<file path="src/rtl/tic_tac_toe_game_ctrl.sv">
// Tic-tac-toe game controller: owns the board, alternates turns,
// validates moves and declares win, draw or timeout forfeit.
module tic_tac_toe_game_ctrl #(
  parameter logic        FIRST_PLAYER = 1'b0,
  parameter int unsigned TURN_TIMEOUT = 0,
  parameter int unsigned TIMER_W      = 16
) (
  input  logic        clk,
  input  logic        rst_n,
  input  logic        start,
  input  logic        move_valid,
  input  logic [3:0]  move_cell,
  output logic        move_ready,
  output logic        move_accept,
  output logic        move_reject,
  output logic        current_player,
  output logic [26:0] board,
  output logic [3:0]  move_count,
  output logic [1:0]  game_state,
  output logic [1:0]  winner,
  output logic        timeout
);

  typedef enum logic [1:0] {
    IDLE      = 2'b00,
    WAIT_MOVE = 2'b01,
    CHECK     = 2'b10,
    DONE      = 2'b11
  } state_e;

  localparam logic [2:0] SYM_O = 3'b000;
  localparam logic [2:0] SYM_X = 3'b001;
  localparam logic [2:0] EMPTY = 3'b011;
  localparam logic [26:0] BOARD_CLR = {9{EMPTY}};

  localparam logic [TIMER_W-1:0] TMAX =
    (TURN_TIMEOUT == 0) ? '0 : TIMER_W'(TURN_TIMEOUT - 1);

  localparam int LINES [8][3] = '{
    '{0, 1, 2}, '{3, 4, 5}, '{6, 7, 8},
    '{0, 3, 6}, '{1, 4, 7}, '{2, 5, 8},
    '{0, 4, 8}, '{2, 4, 6}
  };

  state_e             state_q, state_d;
  logic [26:0]        board_q, board_d;
  logic               player_q, player_d;
  logic [3:0]         count_q, count_d;
  logic [1:0]         winner_q, winner_d;
  logic               tout_q, tout_d;
  logic [TIMER_W-1:0] timer_q, timer_d;
  logic               acc_q, acc_d;
  logic               rej_q, rej_d;

  logic [2:0] sym;
  logic       legal;
  logic       won;

  assign sym = player_q ? SYM_X : SYM_O;

  always_comb begin
    legal = 1'b0;
    for (int k = 0; k < 9; k++) begin
      if (move_cell == 4'(k) && board_q[3*k +: 3] == EMPTY) begin
        legal = 1'b1;
      end
    end
  end

  // Only the player who just moved can have completed a line.
  always_comb begin
    won = 1'b0;
    for (int l = 0; l < 8; l++) begin
      if (board_q[3*LINES[l][0] +: 3] == sym &&
          board_q[3*LINES[l][1] +: 3] == sym &&
          board_q[3*LINES[l][2] +: 3] == sym) begin
        won = 1'b1;
      end
    end
  end

  always_comb begin
    state_d  = state_q;
    board_d  = board_q;
    player_d = player_q;
    count_d  = count_q;
    winner_d = winner_q;
    tout_d   = tout_q;
    timer_d  = timer_q;
    acc_d    = 1'b0;
    rej_d    = 1'b0;
    if (start) begin
      state_d  = WAIT_MOVE;
      board_d  = BOARD_CLR;
      player_d = FIRST_PLAYER;
      count_d  = '0;
      winner_d = 2'b00;
      tout_d   = 1'b0;
      timer_d  = '0;
    end else begin
      unique case (state_q)
        IDLE: ;
        WAIT_MOVE: begin
          timer_d = timer_q + 1'b1;
          if (move_valid && legal) begin
            for (int k = 0; k < 9; k++) begin
              if (move_cell == 4'(k)) begin
                board_d[3*k +: 3] = sym;
              end
            end
            count_d = count_q + 4'd1;
            acc_d   = 1'b1;
            state_d = CHECK;
          end else begin
            rej_d = move_valid;
            if (TURN_TIMEOUT != 0 && timer_q == TMAX) begin
              state_d  = DONE;
              winner_d = player_q ? 2'b01 : 2'b10;
              tout_d   = 1'b1;
            end
          end
        end
        CHECK: begin
          if (won) begin
            winner_d = player_q ? 2'b10 : 2'b01;
            state_d  = DONE;
          end else if (count_q == 4'd9) begin
            winner_d = 2'b11;
            state_d  = DONE;
          end else begin
            player_d = ~player_q;
            timer_d  = '0;
            state_d  = WAIT_MOVE;
          end
        end
        DONE: ;
      endcase
    end
  end

  always_ff @(posedge clk or negedge rst_n) begin
    if (!rst_n) begin
      state_q  <= IDLE;
      board_q  <= BOARD_CLR;
      player_q <= FIRST_PLAYER;
      count_q  <= '0;
      winner_q <= 2'b00;
      tout_q   <= 1'b0;
      timer_q  <= '0;
      acc_q    <= 1'b0;
      rej_q    <= 1'b0;
    end else begin
      state_q  <= state_d;
      board_q  <= board_d;
      player_q <= player_d;
      count_q  <= count_d;
      winner_q <= winner_d;
      tout_q   <= tout_d;
      timer_q  <= timer_d;
      acc_q    <= acc_d;
      rej_q    <= rej_d;
    end
  end

  assign move_ready     = (state_q == WAIT_MOVE);
  assign move_accept    = acc_q;
  assign move_reject    = rej_q;
  assign current_player = player_q;
  assign board          = board_q;
  assign move_count     = count_q;
  assign game_state     = state_q;
  assign winner         = winner_q;
  assign timeout        = tout_q;

endmodule

</file>
<file path="config.mk">
export PLATFORM = ihp-sg13g2
export DESIGN_NAME = tic_tac_toe_game_ctrl
export DESIGN_NICKNAME = d
export VERILOG_FILES = /design/src/rtl/tic_tac_toe_game_ctrl.sv
export SDC_FILE = /design/constraint.sdc
export NUM_CORES = 1
export LEC_CHECK = 0
export BUFFER_PORTS_ARGS = -buffer_cell sg13g2_buf_1
export CAP_MARGIN = 20
export CORE_MARGIN = 24
export CORE_UTILIZATION = 40
export CTS_BUF_LIST = sg13g2_buf_4 sg13g2_buf_8 sg13g2_buf_16
export DETAILED_ROUTE_END_ITERATION = 16
export GPL_TIMING_DRIVEN = 0
export SLEW_MARGIN = 20
export SYNTH_ARGS = -nofsm -noshare
export SYNTH_HDL_FRONTEND = slang
export SYNTH_SLANG_ARGS = --single-unit
</file>
<file path="constraint.sdc">
create_clock -name clk -period 3.1 [get_ports clk]
set_clock_uncertainty 0.2 [all_clocks]
set_input_delay 0 -clock clk [delete_from_list [all_inputs] [get_ports clk]]
set_output_delay 0 -clock clk [all_outputs]
set_load 0.02 [all_outputs]
</file>
==> metrics, run 1 <==
status finished, final reports clean; Fmax about 0.52 GHz; minimum clock period 1.91 ns; reg2reg setup slack between 1 and 1.5 ns; initial cell density of the core 0.429; ANT cells 0; largest fanout on the critical path 8; Reg clk slew, reported paths ~0.04 ns; Worst Slack Setup Final roughly 1.2 ns; Hold Slack roughly 0.097 ns; Worst VDD drop between 0.001 and 0.0015 V; fin. max-slew vios 0; post-synthesis cell type count 29; Ports between 40 and 50; share of layout cells above drive strength 1 0.0548; vias in the first global route 1722; Critical Path Sink Type flip-flop; Metal2 wire length between 3000 and 4000 µm; Vias/cell 5.95; Setup TNS 0 ns; leading cell type in the layout, fill and taps excluded buf_1; Mapped Cells around 220; Syn Area/Cell around 15 µm²; Clock Latency Late Sink 0.22 ns; total CTS buffers 9; n_taps 0; largest net degree at the start of global routing 9; detailed-route via count ~1700; die height about 140 µm; max-fanout violation count 0; worst slew pin tran 0.368 ns; Final ANT Viol Nets 0; 1st-pass router iterations 4; first-pass GRT wire length between 10000 and 15000 µm; flops & latches, synth 29; htree depth 3; Die Wd between 100 and 150 µm; grt total ovfl 0; WP data arrival between 1.5 and 2 ns; clock root cell buf_4; Cell Area, Synth roughly 0.0032 mm²; post-layout util 0.520; Hold Path Class input port to asynchronous set/reset pin; dominant synthesized flop cell dfrbpq_1; register area roughly 0.0014 mm²; dpl ws approximately 1.4 ns; CTS Buffer Depth 2; total core area 0.00738 mm²; R2R depth 9; GRT Total Usage 0.0563; placed cell count 273; Total Nets Final roughly 300; CP required roughly 3 ns; leakage power 234 nW; clock tree from TritonCTS built; Area growth, synth to finish 21.3%; final hold violations 0; initial drt markers between 100 and 150; drt wl/cell 26.6 µm; # Post-CTS Setup Buffers 0; PwrDens about 210 mW/mm²; Metal4 Wirelength between 300 and 400 µm; YS warnings 1; max_cap viols 0; fill cell count approximately 450; post-DP HPWL a little over 6000 µm; input/output buffers 36; routability congestion estimate roughly 0.48; RSZ-0062 raised after global routing false; Die ar. ~0.019 mm²; Critical Path Start Type input port; CTS Sinks 29; drt total wl a little under 8000 µm; initial antenna violation count 0; area of the multi-input gates about 0.0014 mm²; most frequent cells in the layout buf_1 (62), dfrbpq_1 (29), inv_1 (27); DRC viols 0; row cnt 22; routed length on Metal3 3530 µm; endpoints failing setup 0; Final Instance Count excl. Fillers 292; sequential element share of the synthesized area 0.449; fin crit share 0.617; Rel. slew slack 0.853; crit path kind input port to flip-flop
## power breakdown
part / switching [mW] / internal, mW
sequential: 0.00644 / 0.518
clock: 0.0917 / 0.109
combinational: 0.0564 / 0.0363
## state kept, by name (all words and copies together) (netlist names)
| signal | cells |
|---|---|
| current_player | 1 |
| game_state | 2 |
| move_reject | 1 |
| move_accept | 1 |
| winner | 2 |
| board | 18 |
| move_count | 4 |
## worst max-delay path: stages
cell and delay (ns):
dlygate4sd3_1 0.37, buf_8 0.08, buf_1 0.17, mux4_1 0.29
and3_1 0.14, a221oi_1 0.11, buf_4 0.16, buf_4 0.10
buf_1 0.19, o21ai_1 0.11, a21oi_1 0.08
## stage by stage
stage          cell area, µm²  total power [mW]
3_3_place_gp             3490             0.611
6_report                 3840             0.818
2_1_floorplan            3230             0.584
3_5_place_dp             3580             0.617
4_1_cts                  3840             0.823
5_1_grt                  3840             0.849
## layer usage
layer   share of wire  GRT usage  up-vias
Metal2           0.50      0.140      787
Metal5              0          0        -
Metal1              -          -      891
Metal3           0.46     0.0883       59
Metal4          0.045    0.00260        0
## cells by family (layout without fill, tap and decap cells)
group	after synthesis	in the layout	share of synthesized area
DFF	29	29	0.449
muxes	2	2	0.0178
other	1	10	0.00229
and+or+nand+nor	99	99	0.294
buffers and inverters	42	109	0.0975
xor gates and xnor gates	1	1	0.00459
AOI/OAI and AO/OA	42	42	0.135
## synthesized netlist by cell type (all sizes together) (2+ instances only)
master	n	area [µm²]
a21oi	16	156
a221oi	4	58.1
a22oi	8	86.8
and2	16	145
and3	2	25.4
buf	18	178
dfrbpq	29	1420
inv	24	131
nand2	8	58.1
nand2b	3	27.2
nand3	6	54.4
nand3b	2	25.4
nor2	23	171
nor2b	13	118
nor3	3	27.2
nor4	10	109
o21ai	14	127
or3	9	114
or4	2	29.0
## area by class of cell
cell class	instances	area share
clock inverter	3	0.00425
multi-input combinational	144	0.372
inverter	24	0.0340
sequential	29	0.370
buffer	18	0.0463
timing repair buffer	55	0.121
clock buffer	9	0.0340
tie	10	0.0189
## repair_timing
| item | in CTS | in global routing |
|---|---|---|
| setup endpoints to repair | 0 | 0 |
| resized for setup | 0 | 0 |
| hold buffers | 7 | 0 |
| endpoints found under the hold margin | 11 | 0 |
## final timing paths
| path | startpoint | to |
|---|---|---|
| max | move_cell[0] | move_count[3] |
| min | rst_n | board[7] |
| max reg2reg | board[21] | move_count[3] |
| min reg2reg | board[13] | board[13] |
| max in group asynchronous | rst_n | board[22] |
| min in group clk | board[13] | board[13] |
Note: power is estimated with default switching activity, not from simulation.
==> run 2: changes to the inputs <==
==> constraint.sdc (replaced) <==
create_clock -name clk -period 1.8 [get_ports clk]
set_clock_uncertainty 0.2 [all_clocks]
set_input_delay 0 -clock clk [delete_from_list [all_inputs] [get_ports clk]]
set_output_delay 0 -clock clk [all_outputs]
set_load 0.02 [all_outputs]
==> run 2 against run 1 <==
Non-clock buffer count grew 3; setup slack lost 1.1 ns; count of clock-buffer cells in the layout did not move; critical endpoint unchanged; largest power group unchanged; highest routed layer unchanged.
==> metrics, run 2 (same netlist as run 1, synthesis figures left out) <==
ANT cells 0 (unchanged); Area growth, synth to finish 23.5%; vias in the first global route 1732 (+0.58%); leakage power 231 nW (-1.4%); Die Wd 137 µm (unchanged); post-layout util 0.529 (+0.00909); minimum clock period ~1.7 ns; initial antenna violation count 0 (unchanged); row cnt 22 (unchanged); Worst VDD drop 0.00261 V (+89%); worst slew pin tran 0.366 ns (-0.00203 ns); Vias/cell 5.99 (+0.75%); clock root cell buf_4; WP data arrival 1.59 ns (-0.21 ns); Worst Slack Setup Final 0.106 ns (-1.08 ns); Ports 48 (unchanged); Clock Latency Late Sink 0.22 ns (about the same); Hold Path Class input port to flip-flop; final hold violations 0 (unchanged); CTS Sinks 29 (unchanged); Sequential Power Share 0.638 (-0.003); Reg clk slew, reported paths 0.04 ns (about the same); fin. max-slew vios 0 (unchanged); initial cell density of the core 0.429 (unchanged); Final Power 1.42 mW (+73%); share of layout cells above drive strength 1 0.0678 (+0.0130); Die ar. 0.0188 mm² (unchanged); dpl ws 0.0688 ns (-1.30 ns); 1st-pass router iterations 4 (unchanged); max FFs per register 18 (unchanged); Critical Path Start Type flip-flop; detailed-route via count 1768 (+1.8%); most frequent cells in the layout buf_1 (60), dfrbpq_1 (29), inv_1 (27); routability congestion estimate 0.479 (unchanged); Clock power frac 0.246 (about the same); Setup TNS 0 ns (unchanged); PwrDens 362 mW/mm² (+70%); Final Instance Count excl. Fillers 295 (+1.0%); post-DP HPWL 6150 µm (unchanged); max-fanout violation count 0 (unchanged); drt wl/cell 26.6 µm (+0.13%); worst r2r src board[21]; initial drt markers 146 (+23%); CTS Buffer Depth 2 (unchanged); Rel. slew slack 0.854 (about the same); largest fanout on the critical path 8 (unchanged); grt total ovfl 0 (unchanged); Psw 0.270 mW (+75%); Crit. Startpoint board[21]; DRC viols 0 (unchanged); leading cell type in the layout, fill and taps excluded buf_1; CP required 1.69 ns (-1.30 ns); max_cap viols 0 (unchanged); die height 137 µm (unchanged); placed instance area 0.00358 mm² (unchanged); crit path kind flip-flop to flip-flop; fill cell count 444 (-0.67%); first-pass GRT wire length 11800 µm (+0.85%); largest net degree at the start of global routing 9 (unchanged); n_taps 0 (unchanged); input/output buffers 36 (unchanged); drt total wl 7840 µm (+1.2%); Comb pwr share 0.117 (+0.004); Total Nets Final 302 (+1.0%); Critical Path Sink Type flip-flop; total CTS buffers 9 (unchanged); Final ANT Viol Nets 0 (unchanged); Hold Slack 0.0175 ns (-0.0791 ns); Fmax slightly below 0.6 GHz; fin crit share 0.941; GRT Total Usage 0.0566 (+0.000311); htree depth 3 (unchanged); P_int 1.15 mW (+73%); HP Start move_cell[1]; # Post-CTS Setup Buffers 0 (unchanged); RSZ-0062 raised after global routing false; total core area 0.00738 mm² (unchanged); switching share of power 0.191 (+0.00160); placed cell count 273 (unchanged); final instance area 0.00391 mm² (+1.7%); status finished, final reports clean; endpoints failing setup 0 (unchanged); clock tree from TritonCTS built
-- run 2: cell types whose count changed in the layout (fill, tap and decap cells not counted), sizes merged --
cell and change:
dlygate4sd3 +3
-- run 2: worst paths after layout --
check / endpoint / slack [ns] / cells after the start
hold / removal: board[19] / 0.02 / 4
hold reg to reg: board[19] / 0.11 / 2
setup / recovery: move_count[3] / 0.11 / 9
setup reg to reg: move_count[3] / 0.11 / 9
max in group asynchronous: board[22] / 1.22 / 3
min in group asynchronous: board[7] / 0.09 / 3
-- run 2: power by group through the flow --
stage | Combinational [mW] | Clock [mW] | Sequential [mW]
2_1_floorplan | 0.0889 | 0 | 0.917
4_1_cts | 0.162 | 0.356 | 0.903
6_report | 0.165 | 0.348 | 0.903
3_3_place_gp | 0.140 | 0 | 0.912
5_1_grt | 0.181 | 0.382 | 0.904
3_5_place_dp | 0.149 | 0 | 0.913
-- run 2: area by class of cell --
| type | instances | area [µm²] | area share |
|---|---|---|---|
| tie cells | 10 | 72.6 | 0.0186 |
| plain buffers | 18 | 178 | 0.0455 |
| inverters | 24 | 131 | 0.0334 |
| clock inverters | 3 | 16.3 | 0.00418 |
| flip-flops and latches | 29 | 1420 | 0.364 |
| clock buffers | 9 | 131 | 0.0334 |
| multi-input cells | 144 | 1440 | 0.369 |
| repair buffers | 58 | 515 | 0.132 |
-- run 2: worst max-delay path: stages, from the launching register on --
cell,delay [ns]
dfrbpq_1,0.23
nor2_1,0.07
mux4_1,0.21
and3_1,0.14
a221oi_1,0.13
buf_4,0.17
buf_4,0.10
buf_2,0.14
o21ai_1,0.09
a21oi_1,0.08
-- run 2: layer usage --
metal   GRT usage  vias to the layer above  wire (µm)
Metal1          -                      897          -
Metal5          0                        -          0
Metal4    0.00142                        0        300
Metal2      0.143                      808       3970
Metal3     0.0884                       63       3570
-- run 2: what timing repair did --
item / 4_1_cts / 5_1_grt
endpoints found under the hold margin: 11 / 0
resized for setup: 0 / 4
setup endpoints to repair: 0 / 15
hold buffers: 10 / 0
